File: config.mk
export PLATFORM = ihp-sg13g2
export DESIGN_NAME = scan_sequencer
export DESIGN_NICKNAME = d
export VERILOG_FILES = /design/src/rtl/scan_sequencer.sv
export SDC_FILE = /design/constraint.sdc
export NUM_CORES = 1
export LEC_CHECK = 0
export BUFFER_PORTS_ARGS = -buffer_cell sg13g2_buf_2
export CAP_MARGIN = 20
export CORE_MARGIN = 20
export CORE_UTILIZATION = 61
export DETAILED_ROUTE_END_ITERATION = 6
export GPL_ROUTABILITY_DRIVEN = 0
export HOLD_SLACK_MARGIN = 0.06
export PLACE_DENSITY = 0.82
export SKIP_CTS_REPAIR_TIMING = 1
export SYNTH_ARGS = -nofsm -noshare
export SYNTH_HDL_FRONTEND = slang
export SYNTH_SLANG_ARGS = --single-unit
File: constraint.sdc
create_clock -name adc_clk -period 2.98 [get_ports adc_clk]
set_clock_uncertainty 0.05 [all_clocks]
set_input_delay 0.149 -clock adc_clk [delete_from_list [all_inputs] [get_ports adc_clk]]
set_output_delay 0.149 -clock adc_clk [all_outputs]
set_load 0.03 [all_outputs]
File: src/rtl/scan_sequencer.sv
// Slot-based scan sequencer: per enabled slot, loads the DAC, fires the pulser after the
// DAC settle time and opens an ADC capture window, then advances to the next enabled slot.
module scan_sequencer #(
  parameter int unsigned DAC_SETTLE_CYC = 24
) (
  input  logic        adc_clk,
  input  logic        rst_n,
  input  logic        i_sync,
  input  logic [3:0]  i_slot_en,
  input  logic [15:0] i_ts_time_0,
  input  logic [15:0] i_ts_time_1,
  input  logic [15:0] i_ts_time_2,
  input  logic [15:0] i_ts_time_3,
  input  logic [15:0] i_capt_delay,
  input  logic [15:0] i_capt_len,
  input  logic        i_clr_overrun,
  output logic [1:0]  o_slot,
  output logic        o_slot_sync,
  output logic        o_dac_load,
  output logic        o_fire,
  output logic        o_capt_en,
  output logic        o_busy,
  output logic        o_complete,
  output logic        o_overrun
);

  localparam logic [15:0] SETTLE_T  = 16'(DAC_SETTLE_CYC);
  localparam logic [17:0] SETTLE_18 = 18'(DAC_SETTLE_CYC);
  localparam logic [15:0] MIN_LEN   = 16'(DAC_SETTLE_CYC + 2);

  typedef enum logic [2:0] {
    IDLE,
    SETTLE,
    DELAY,
    CAPTURE,
    HOLD,
    DONE
  } state_t;

  state_t      state_q, state_d;
  logic [15:0] t_q, t_d;
  logic [1:0]  slot_q, slot_d;
  logic [3:0]  mask_q, mask_d;
  logic [15:0] len_q, len_d;
  logic [17:0] cs_q, cs_d;
  logic [17:0] ce_q, ce_d;
  logic        ov_q, ov_d;

  logic [15:0] ts_live;
  logic [15:0] len_live;
  logic [17:0] cs_live;
  logic [17:0] ce_live;
  logic [17:0] cs_use;
  logic [17:0] ce_use;
  logic [17:0] tn;
  logic        first_cyc;
  logic        slot_end;
  logic [2:0]  pk_start;
  logic [2:0]  pk_next;
  state_t      phase_d;

  // Lowest enabled slot at index >= from; bit 2 of the result flags a hit.
  function automatic logic [2:0] pick(input logic [3:0] m, input logic [2:0] from);
    logic [2:0] r;
    r = '0;
    for (int unsigned i = 4; i > 0; i--) begin
      if (m[i-1] && ((i - 1) >= 32'(from))) r = {1'b1, 2'(i - 1)};
    end
    return r;
  endfunction

  always_comb begin
    ts_live = i_ts_time_0;
    case (slot_q)
      2'd1:    ts_live = i_ts_time_1;
      2'd2:    ts_live = i_ts_time_2;
      2'd3:    ts_live = i_ts_time_3;
      default: ts_live = i_ts_time_0;
    endcase
  end

  assign len_live  = (ts_live > MIN_LEN) ? ts_live : MIN_LEN;
  assign cs_live   = SETTLE_18 + 18'd1 + {2'b00, i_capt_delay};
  assign ce_live   = cs_live + {2'b00, i_capt_len};
  assign first_cyc = (state_q == SETTLE) && (t_q == '0);

  // Window bounds are only registered at the end of the first slot cycle, so that
  // cycle must look at the live values.
  assign cs_use    = first_cyc ? cs_live : cs_q;
  assign ce_use    = first_cyc ? ce_live : ce_q;
  assign tn        = {2'b00, t_q} + 18'd1;
  assign slot_end  = (state_q != SETTLE) && (t_q == len_q - 16'd1);
  assign pk_start  = pick(i_slot_en, 3'd0);
  assign pk_next   = pick(mask_q, {1'b0, slot_q} + 3'd1);

  always_comb begin
    if (tn <= SETTLE_18)  phase_d = SETTLE;
    else if (tn < cs_use) phase_d = DELAY;
    else if (tn < ce_use) phase_d = CAPTURE;
    else                  phase_d = HOLD;
  end

  always_comb begin
    state_d = state_q;
    t_d     = t_q;
    slot_d  = slot_q;
    mask_d  = mask_q;
    len_d   = len_q;
    cs_d    = cs_q;
    ce_d    = ce_q;
    ov_d    = ov_q;

    if (i_sync && (state_q != IDLE)) ov_d = 1'b1;
    else if (i_clr_overrun)          ov_d = 1'b0;

    if (first_cyc) begin
      len_d = len_live;
      cs_d  = cs_live;
      ce_d  = ce_live;
    end

    case (state_q)
      IDLE: begin
        if (i_sync) begin
          mask_d = i_slot_en;
          if (pk_start[2]) begin
            state_d = SETTLE;
            t_d     = '0;
            slot_d  = pk_start[1:0];
          end else begin
            state_d = DONE;
          end
        end
      end
      SETTLE, DELAY, CAPTURE, HOLD: begin
        if (slot_end) begin
          if (pk_next[2]) begin
            state_d = SETTLE;
            t_d     = '0;
            slot_d  = pk_next[1:0];
          end else begin
            state_d = DONE;
          end
        end else begin
          t_d     = t_q + 16'd1;
          state_d = phase_d;
        end
      end
      DONE:    state_d = IDLE;
      default: state_d = IDLE;
    endcase
  end

  always_ff @(posedge adc_clk or negedge rst_n) begin
    if (!rst_n) begin
      state_q <= IDLE;
      t_q     <= '0;
      slot_q  <= '0;
      mask_q  <= '0;
      len_q   <= '0;
      cs_q    <= '0;
      ce_q    <= '0;
      ov_q    <= 1'b0;
    end else begin
      state_q <= state_d;
      t_q     <= t_d;
      slot_q  <= slot_d;
      mask_q  <= mask_d;
      len_q   <= len_d;
      cs_q    <= cs_d;
      ce_q    <= ce_d;
      ov_q    <= ov_d;
    end
  end

  assign o_slot      = slot_q;
  assign o_slot_sync = first_cyc;
  assign o_dac_load  = first_cyc;
  assign o_fire      = (state_q == SETTLE) && (t_q == SETTLE_T);
  assign o_capt_en   = (state_q == CAPTURE);
  assign o_busy      = (state_q != IDLE);
  assign o_complete  = (state_q == DONE);
  assign o_overrun   = ov_q;

endmodule

==> summary.txt, run 1 <==
Timing
  • Pins over their fanout limit: 1
  • Slew Viols, Final: 0
  • Final setup fails: 0
  • Final worst path period need: ~2.8 ns
  • Relative max-transition margin: 0.797
  • Worst slew pin tran: 0.509 ns
  • Crit share post-route: 0.951
  • Hold Vio Cnt, Final: 0
  • Fmax: about 350 MHz

Logic synthesis
  • Synthesized area per cell: 13.1 sq um
  • Gate count of the mapped netlist: between 1000 and 1500
  • Mapped Area: around 14000 sq um
  • Synth Flop Type: dfrbpq_1
  • Count of cell types in the netlist: 36
  • Post-synth top area cell: dfrbpq_1
  • #FFs+latches synth: 77
  • Syn Nets: 1168
  • Sequential fraction of the synthesis area: 0.270
  • Synth top area share: 0.270
  • Ys Warns: 1
  • Top cells by area, synth: dfrbpq_1 (27%), o21ai_1 (7.3%), xnor2_1 (6.1%)

Layout
  • Register area: approximately 3800 sq um
  • Share of layout cells above drive strength 1: 0.126
  • Fin util: 0.706
  • Multi-input logic area: 8960 sq um
  • Fin cells: around 1200
  • ANT cells: 0
  • Layout area overhead: 12.4%
  • Filler cells: approximately 1100
  • Nets: about 1300

Die
  • Core area: around 22000 sq um
  • Tap cells: 0
  • Initial Utilization: 0.628
  • Chip height: 191 um
  • IO Pins: 113
  • Die ar.: 36600 sq um
  • Die width: roughly 190 um
  • # rows: 39

Drt
  • Routed wire length: 30.5 mm
  • Via count: between 8000 and 9000
  • Detail Route Antenna Nets: 0
  • DR pass1 iterations: 5
  • Vias per cell: between 6 and 7
  • DRC errors left: 0
  • DR iter-0 viols: approximately 580
  • Wire length per cell: 25.4 um

Clock network
  • # H-tree levels: 4
  • Clock transition at path regs: roughly 0.030 ns
  • Clock tree buffer depth: 2
  • Clk sinks: between 70 and 80
  • CTS Root Cell: buf_8
  • CTS tree: done
  • Worst skew pair latency: about 0.3 ns
  • CTS Buf Count: 17

Global routing
  • Metal2 Use GR: 0.290
  • Global-route total usage across every layer: 0.111
  • Initial antenna violation count: 0
  • Number of global-route vias before repair: roughly 8000
  • Grt ovf: 0
  • Gr busiest metal: Metal2
  • GRT Metal4 Usage: 0.00111
  • GRT Metal3 Usage: 0.169
  • First-pass GRT wire length: 48.8 mm
  • Largest net degree at the start of global routing: 17

Power and ir drop
  • VDD IR-drop max: between 10 and 15 mV
  • Pleak: between 400 and 500 nW
  • Power per cell area: 373 nW/um^2

Run
  • Max Cap Viol: 0

Worst setup path
  • Worst path cell trace: nor4_1 > nand3_1 > buf_4 > buf_1 > or3_1 > buf_2 > buf_1 > and2_1 > o21ai_1 > a221oi_1 > o21ai_1 > a221oi_1 > or2_1 > a221oi_1 > a22oi_1 > nor4_1 > a21o_1
  • Critical Path Fanout Max: 8
  • Setup Crit Path Kind: flop to flop
  • Critical path's top delay family: simple AND/OR/NAND/NOR gates
  • Slowest stage delay, CP: 0.25 ns
  • Worst EP required: between 3 and 4 ns
  • WP data arrival: slightly below 3 ns
  • Most frequent CP cell: a221oi_1
  • Critical Path Source Type: flop
  • CP max stage cell: dfrbpq_1
  • Worst Setup End Kind: flop
  • WP buf/inv: 4

Run status
  • Failing checks: fanout limit
  • Status: complete, but fails checks

Placement
  • Post-DP HPWL: 24.2 mm
  • PortBufs: approximately 110
  • Dpl cells: between 1000 and 1500

Min path
  • Worst min-delay path class: input port to flop
## where the power goes
| group | total [mW] | switching [mW] | internal, mW |
|---|---|---|---|
| sequential | 2.17 | 0.193 | 1.98 |
| clock | 1.15 | 0.347 | 0.805 |
| combinational | 2.51 | 1.39 | 1.12 |
| total | 5.84 | 1.93 | 3.91 |
## Yosys cell counts (2+ instances only)
| master | instances |
|---|---|
| nand4_1 | 19 |
| nor2_1 | 89 |
| buf_1 | 61 |
| a21o_1 | 26 |
| nand2_1 | 96 |
| nor4_1 | 27 |
| mux4_1 | 16 |
| nand3_1 | 30 |
| a21oi_1 | 75 |
| nor3_1 | 49 |
| buf_2 | 30 |
| nor4_2 | 4 |
| nand2b_1 | 18 |
| dfrbpq_1 | 77 |
| xnor2_1 | 59 |
| mux2_1 | 30 |
| or4_1 | 8 |
| buf_8 | 4 |
| and3_1 | 13 |
| nand2_2 | 2 |
| nor2b_1 | 13 |
| or2_1 | 14 |
| a22oi_1 | 25 |
| buf_4 | 10 |
| or3_1 | 11 |
| a221oi_1 | 29 |
| nand3b_1 | 7 |
| and2_1 | 31 |
| xor2_1 | 16 |
| and4_1 | 2 |
| inv_1 | 57 |
| o21ai_1 | 112 |
## final timing paths
check	from	to	slack, ns	cells after the start
worst min-delay path	i_slot_en[0]	o_slot[0]$_DFFE_PN0P_	0.07	4
max in group asynchronous	rst_n	ce_q[16]$_DFF_PN0_	1.68	5
worst min register to register	cs_q[17]$_DFF_PN0_	cs_q[17]$_DFF_PN0_	0.23	1
min in group asynchronous	rst_n	len_q[5]$_DFFE_PN0P_	0.41	2
worst max-delay path	t_q[10]$_DFFE_PN0P_	state_q[2]$_DFFE_PN0P_	0.15	17
worst max register to register	t_q[10]$_DFFE_PN0P_	state_q[2]$_DFFE_PN0P_	0.15	17
## worst reg2reg max path, stage by stage (launching register included)
cell and delay (ns):
dfrbpq_1 0.25, nor4_1 0.22, nand3_1 0.13, buf_4 0.10, buf_1 0.16, or3_1 0.20
buf_2 0.11, buf_1 0.15, and2_1 0.14, o21ai_1 0.11, a221oi_1 0.06, o21ai_1 0.11
a221oi_1 0.11, or2_1 0.16, a221oi_1 0.18, a22oi_1 0.15, nor4_1 0.20, a21o_1 0.14
## layer usage
layer / part of all wire / wire [um]
Metal5: 0.0012 / 36
Metal4: 0.044 / 1350
Metal3: 0.42 / 12700
Metal2: 0.54 / 16300
## sequential cells by signal, indices dropped and copies added (netlist names)
| signal | flops |
|---|---|
| o_slot | 2 |
| t_q | 16 |
| mask_q | 3 |
| len_q | 16 |
| state_q | 3 |
| o_overrun | 1 |
| cs_q | 18 |
| ce_q | 18 |
## layout by cell type, fill, tap and decap left out, drive strengths merged
| master | n |
|---|---|
| a21o | 26 |
| a21oi | 76 |
| a221oi | 29 |
| a22oi | 25 |
| and2 | 32 |
| and3 | 13 |
| and4 | 2 |
| buf | 230 |
| dfrbpq | 77 |
| dlygate4sd3 | 6 |
| inv | 60 |
| mux2 | 31 |
| mux4 | 16 |
| nand2 | 98 |
| nand2b | 18 |
| nand3 | 30 |
| nand3b | 7 |
| nand4 | 19 |
| nor2 | 90 |
| nor2b | 13 |
| nor3 | 49 |
| nor4 | 31 |
| o21ai | 112 |
| or2 | 14 |
| or3 | 11 |
| or4 | 8 |
| xnor2 | 59 |
| xor2 | 16 |
## cell families after synthesis
group                  Yosys count  share of synthesized area
XOR/XNOR                        75                     0.0780
flip-flops                      77                      0.270
AO/OA/AOI/OAI                  268                      0.196
AND/OR/NAND/NOR                435                      0.281
buffers and inverters          162                     0.0906
multiplexers                    47                     0.0841
## metrics by stage
step	area [sq um]	power [mW]	setup slack (ns)	setup TNS [ns]	hold slack [ns]
final	15700	5.84	0.146	0	0.0747
after floorplan	14000	4.02	0.433	0	0.196
after CTS	15500	5.76	-0.0469	-0.0719	-0.0136
after detailed placement	14700	4.57	0.0530	0	0.228
after global routing	15700	6.16	-0.0226	-0.0312	0.0841
after global placement	14700	4.51	0.116	0	0.225
## cell type report
type                       count  area share
clock buffer                  17      0.0478
clock inverter                 3     0.00104
inverter                      57      0.0198
multi-input combinational    825       0.571
sequential                    77       0.241
timing repair buffer         219       0.119
(Power assumes the default switching activity.)
==> inputs of run 2 (changes only) <==
Settings changed: CORE_UTILIZATION 61 to 41, CTS_CLUSTER_SIZE from default to 7, PLACE_DENSITY 0.82 to 0.58.
==> summary.txt, run 2 (synthesized netlist as in run 1, its figures left out) <==
Worst setup path
  • Critical Path Source Type: flop
  • Slowest stage delay, CP: 0.21 ns (-0.04 ns)
  • Critical Path Fanout Max: 8 (unchanged)
  • Worst EP required: 3.11 ns (about the same)
  • Worst Setup End Kind: flop
  • WP data arrival: 2.86 ns (-0.10 ns)
  • Reg2reg path depth: 16 (-1)
  • R2R Path End: state_q[2]$_DFFE_PN0P_
  • Setup slack, reg-to-reg: 0.25 ns (+0.11 ns)
  • CP max stage cell: dfrbpq_1
  • Worst path cell trace: nor4_2 > buf_1 > nand3b_1 > nor3_1 > buf_4 > buf_1 > nand2_1 > o21ai_1 > a21oi_1 > o21ai_1 > a221oi_1 > or2_1 > a221oi_1 > a22oi_1 > nor4_1 > a21o_1
  • Setup Crit Path Kind: flop to flop
  • Worst r2r src: t_q[15]$_DFFE_PN0P_

Timing
  • Pins over their fanout limit: 1 (unchanged)
  • Setup tns final: 0 ns (unchanged)
  • Relative max-transition margin: 0.839 (+0.0417)
  • Hold Vio Cnt, Final: 0 (unchanged)
  • RSZ-0062 raised after global routing: true
  • Final setup fails: 0 (unchanged)
  • Fmax: 367 MHz (+4.0%)
  • Crit share post-route: 0.915 (-0.0363)
  • Post-route setup slack: 0.254 ns (+0.108 ns)
  • Final worst path period need: 2.73 ns (-0.108 ns)
  • Worst slew pin tran: 0.404 ns (-0.105 ns)
  • Slew Viols, Final: 0 (unchanged)

Die
  • IO Pins: 113 (unchanged)
  • Initial Utilization: 0.418 (-0.210)
  • Chip height: 224 um (+17%)
  • Die width: 224 um (+17%)
  • Die ar.: 50400 sq um (+38%)
  • Core area: 33400 sq um (+50%)
  • # rows: 48 (+23%)
  • Tap cells: 0 (unchanged)

Drt
  • DR WL Metal4: 590 um (-56%)
  • Via count: 7737 (-3.8%)
  • DR iter-0 viols: 377 (-34%)
  • Routed wire length: 31.6 mm (+3.6%)
  • Detail Route Antenna Nets: 0 (unchanged)
  • Wire length on Metal2: 17.2 mm (+5.3%)
  • DR pass1 iterations: 4 (-1)
  • DR top layer: Metal5
  • Wire length per cell: 26.0 um (+2.4%)
  • Vias per cell: 6.38 (-4.9%)
  • DRC errors left: 0 (unchanged)
  • WL Metal3: 13.8 mm (+8.0%)

Run status
  • Failing checks: fanout limit
  • Status: complete, but fails checks

Min path
  • Worst Hold Path EP: o_slot[0]$_DFFE_PN0P_
  • Worst min-delay path class: input port to flop
  • HP Start: i_slot_en[0]
  • Hold path cells: 4 (unchanged)

Power and ir drop
  • Pleak: 1160 nW (+130%)
  • VDD IR-drop max: 6.46 mV (-51%)
  • Power per cell area: 369 nW/um^2 (-0.91%)

Layout
  • Commonest non-fill, non-tap cell in the layout: buf_2
  • Nets: 1315 (+1.1%)
  • Most frequent cells in the layout: buf_2 (117), o21ai_1 (112), buf_1 (105)
  • Fin util: 0.474 (-0.232)
  • Fin cells: 1212 (+1.2%)
  • Layout area overhead: 13.3%
  • Largest registers: ce_q x18, cs_q x18
  • Filler cells: 2094 (+86%)
  • Share of layout cells above drive strength 1: 0.126 (+0.000194)
  • ANT cells: 0 (unchanged)

Clock network
  • # H-tree levels: 4 (unchanged)
  • CTS Root Cell: buf_8
  • Clock tree buffer depth: 2 (unchanged)
  • Worst skew pair latency: 0.30 ns (about the same)
  • Clock transition at path regs: 0.03 ns (about the same)
  • Clk sinks: 77 (unchanged)
  • CTS Buf Count: 17 (unchanged)
  • CTS tree: done

Placement
  • Dpl cells: 1178 (+0.94%)
  • Place WS: -0.116 ns (-0.169 ns)
  • Post-DP HPWL: 26.1 mm (+7.6%)
  • PortBufs: 112 (unchanged)

Global routing
  • Initial antenna violation count: 0 (unchanged)
  • First-pass GRT wire length: 49.8 mm (+1.9%)
  • Largest net degree at the start of global routing: 17 (unchanged)
  • Number of global-route vias before repair: 7854 (+0.19%)
  • Grt ovf: 0 (unchanged)
  • Global-route total usage across every layer: 0.0824 (-0.0289)

Run
  • Max Cap Viol: 0 (unchanged)
[run 2: cell types whose count changed in the layout (fill, tap and decap cells not counted), sizes merged]
cell / change
dlygate4sd3: +1
buf: +13
[run 2: cell type report]
class | instances | area (sq um) | area share
Sequential cell | 77 | 3770 | 0.239
Inverter | 57 | 310 | 0.0196
Multi-Input combinational cell | 825 | 8960 | 0.567
Timing Repair Buffer | 233 | 2000 | 0.126
Clock inverter | 3 | 16.3 | 0.00103
Clock buffer | 17 | 749 | 0.0474
[run 2: critical path, delay by kind of cell, from the launching register on]
family | cells | cell delay (ns)
buffers and inverters | 3 | 0.46
flip-flops | 1 | 0.21
AO/OA/AOI/OAI | 7 | 0.99
AND/OR/NAND/NOR | 6 | 0.92
[run 2: report_power, final]
part | switching (mW) | internal [mW] | total (mW)
clock | 0.355 | 0.806 | 1.16
combinational | 1.36 | 1.15 | 2.50
sequential | 0.185 | 1.98 | 2.17
total | 1.90 | 3.93 | 5.83
[run 2: worst max path at each step]
stage	end	start	slack (ns)
finish	state_q[2]$_DFFE_PN0P_	t_q[15]$_DFFE_PN0P_	0.25
CTS	state_q[0]$_DFFE_PN0P_	t_q[10]$_DFFE_PN0P_	-0.13
detailed placement	state_q[0]$_DFFE_PN0P_	t_q[10]$_DFFE_PN0P_	-0.12
floorplan	state_q[0]$_DFFE_PN0P_	t_q[10]$_DFFE_PN0P_	0.43
global route	state_q[0]$_DFFE_PN0P_	t_q[15]$_DFFE_PN0P_	-0.008
global placement	state_q[2]$_DFFE_PN0P_	t_q[10]$_DFFE_PN0P_	-0.15
[run 2: through the flow]
stage	cell area [sq um]	total power [mW]	hold WS, ns
after floorplan	14000	4.02	0.196
after global placement	14800	4.59	0.225
after detailed placement	14800	4.61	0.229
after CTS	15600	5.79	-0.0199
after global routing	15800	6.21	0.107
final	15800	5.83	0.0890
[run 2: routing by layer]
metal   vias up  GRT usage
Metal5        -          0
Metal3      106      0.131
Metal4        3          0
Metal1     4115          -
Metal2     3513      0.207
==> inputs of run 3 (changes only) <==
Settings changed: SETUP_SLACK_MARGIN from default to 0.4.
==> summary.txt, run 3 (synthesized netlist as in run 1, its figures left out) <==
Run status
  • Status: complete, but fails checks
  • Failing checks: fanout limit

Die
  • # rows: 48 (unchanged)
  • Die ar.: 50400 sq um (unchanged)
  • Die width: 224 um (unchanged)
  • Core area: 33400 sq um (unchanged)
  • Initial Utilization: 0.418 (unchanged)
  • IO Pins: 113 (unchanged)
  • Chip height: 224 um (unchanged)
  • Tap cells: 0 (unchanged)

Timing
  • Final setup fails: 0 (unchanged)
  • Hold_ws: 0.0897 ns (+0.000699 ns)
  • Hold Vio Cnt, Final: 0 (unchanged)
  • RSZ-0062 raised after global routing: true
  • Post-route setup slack: 0.169 ns (-0.0857 ns)
  • Crit share post-route: 0.943 (+0.0288)
  • Relative max-transition margin: 0.845 (+0.00655)
  • Pins over their fanout limit: 1 (unchanged)
  • Fmax: 356 MHz (-3.0%)
  • Slew Viols, Final: 0 (unchanged)
  • Worst slew pin tran: 0.388 ns (-0.0164 ns)
  • Final worst path period need: 2.81 ns (+0.0857 ns)

Power and ir drop
  • Clock power frac: 0.192 (-0.007)
  • Switch Pwr: 1.98 mW (+4.5%)
  • Pleak: 1150 nW (-1.6%)
  • Power per cell area: 373 nW/um^2 (+1.1%)
  • Pint: 4.05 mW (+3.0%)
  • Switching fraction of total power: 0.329 (+0.00319)
  • Sequential power share: 0.360 (-0.011)
  • VDD IR-drop max: 6.42 mV (-0.67%)
  • Combinational power share: 0.448 (+0.019)

Run
  • Max Cap Viol: 0 (unchanged)

Global routing
  • First-pass GRT wire length: 49.8 mm (unchanged)
  • Number of global-route vias before repair: 7854 (unchanged)
  • Gr busiest metal: Metal2
  • Initial antenna violation count: 0 (unchanged)
  • Largest net degree at the start of global routing: 17 (unchanged)
  • Grt ovf: 0 (unchanged)
  • Metal2 Use GR: 0.207 (unchanged)
  • GRT Metal4 Usage: 0 (unchanged)
  • Global-route total usage across every layer: 0.0824 (unchanged)
  • GRT Metal3 Usage: 0.131 (unchanged)

Min path
  • Hold path cells: 4 (unchanged)
  • Worst min-delay path class: input port to flop

Clock network
  • Clock tree buffer depth: 2 (unchanged)
  • Clock transition at path regs: 0.03 ns (about the same)
  • Worst skew pair latency: 0.30 ns (about the same)
  • CTS tree: done
  • # H-tree levels: 4 (unchanged)
  • CTS Buf Count: 17 (unchanged)
  • Clk sinks: 77 (unchanged)
  • CTS Root Cell: buf_8

Worst setup path
  • Crit path depth: 27 (+11)
  • CP max stage cell: or3_1
  • Slowest stage delay, CP: 0.20 ns (about the same)
  • Worst EP required: 3.11 ns (about the same)
  • Critical Path Fanout Max: 6 (-2)
  • WP data arrival: 2.94 ns (+0.08 ns)
  • Setup Crit Path Kind: flop to flop
  • Worst Setup End Kind: flop
  • Most frequent CP cell: buf_1
  • Critical Path Source Type: flop
  • WP buf/inv: 23 (+20)
  • Reg2reg path depth: 27 (+11)
  • Critical path's top delay family: buffers and inverters

Placement
  • Place WS: -0.116 ns (unchanged)
  • PortBufs: 112 (unchanged)
  • Post-DP HPWL: 26.1 mm (unchanged)
  • Dpl cells: 1178 (unchanged)

Layout
  • Fin util: 0.485 (+0.0113)
  • Layout area overhead: 16.0%
  • Share of layout cells above drive strength 1: 0.142 (+0.0157)
  • Fin cells: 1247 (+2.9%)
  • Nets: 1350 (+2.7%)
  • Largest registers: ce_q x18, cs_q x18
  • Commonest non-fill, non-tap cell in the layout: buf_1
  • ANT cells: 0 (unchanged)
  • Most frequent cells in the layout: buf_1 (130), buf_2 (124), o21ai_1 (112)

Drt
  • Detail Route Antenna Nets: 0 (unchanged)
  • DRC errors left: 0 (unchanged)
  • Wire length per cell: 26.0 um (about the same)
  • DR iter-0 viols: 454 (+20%)
  • DR pass1 iterations: 5 (+1)
  • Via count: 7959 (+2.9%)
  • Routed wire length: 32.4 mm (+2.8%)
  • Vias per cell: 6.38 (about the same)
==> run 3: power by group through the flow <==
stage	combinational (mW)	clock [mW]	sequential [mW]
after floorplan	1.93	0	2.10
after global placement	2.41	0	2.18
after detailed placement	2.43	0	2.18
after CTS	2.44	1.18	2.17
after global routing	2.99	1.22	2.21
final	2.71	1.16	2.17
==> run 3: path summary, 6_finish.rpt <==
path | startpoint | endpoint | slack, ns
worst max-delay path | t_q[12]$_DFFE_PN0P_ | cs_q[1]$_DFF_PN0_ | 0.17
worst min-delay path | i_slot_en[0] | o_slot[0]$_DFFE_PN0P_ | 0.09
worst max register to register | t_q[12]$_DFFE_PN0P_ | cs_q[1]$_DFF_PN0_ | 0.17
worst min register to register | cs_q[17]$_DFF_PN0_ | cs_q[17]$_DFF_PN0_ | 0.23
max in group asynchronous | rst_n | len_q[15]$_DFFE_PN0P_ | 1.66
min in group asynchronous | rst_n | t_q[0]$_DFFE_PN0P_ | 0.44
==> run 3: area by class of cell <==
type	count	area, sq um
Inverter	57	310
Multi-Input combinational cell	825	9020
Clock buffer	17	749
Fill cell	2078	17200
Timing Repair Buffer	268	2300
Sequential cell	77	3780
Clock inverter	3	16.3
==> run 3: tightest hold or removal path, cell delays in order <==
cell	delay, ns
buf_2	0.06
nor2_1	0.04
a21oi_1	0.09
o21ai_1	0.05
==> run 3: metrics by stage <==
| step | cell area, sq um | power (mW) | setup TNS [ns] |
|---|---|---|---|
| after detailed placement | 14800 | 4.61 | -0.226 |
| after floorplan | 14000 | 4.02 | 0 |
| after global placement | 14800 | 4.59 | -0.322 |
| final | 16200 | 6.04 | 0 |
| after global routing | 16200 | 6.41 | 0 |
| after CTS | 15600 | 5.79 | -0.289 |
==> run 3: metal layers <==
metal   wire length, um  up-vias
Metal4              910        0
Metal3            13900      174
Metal1                -     4185
Metal2            17600     3600
Metal5                0        -
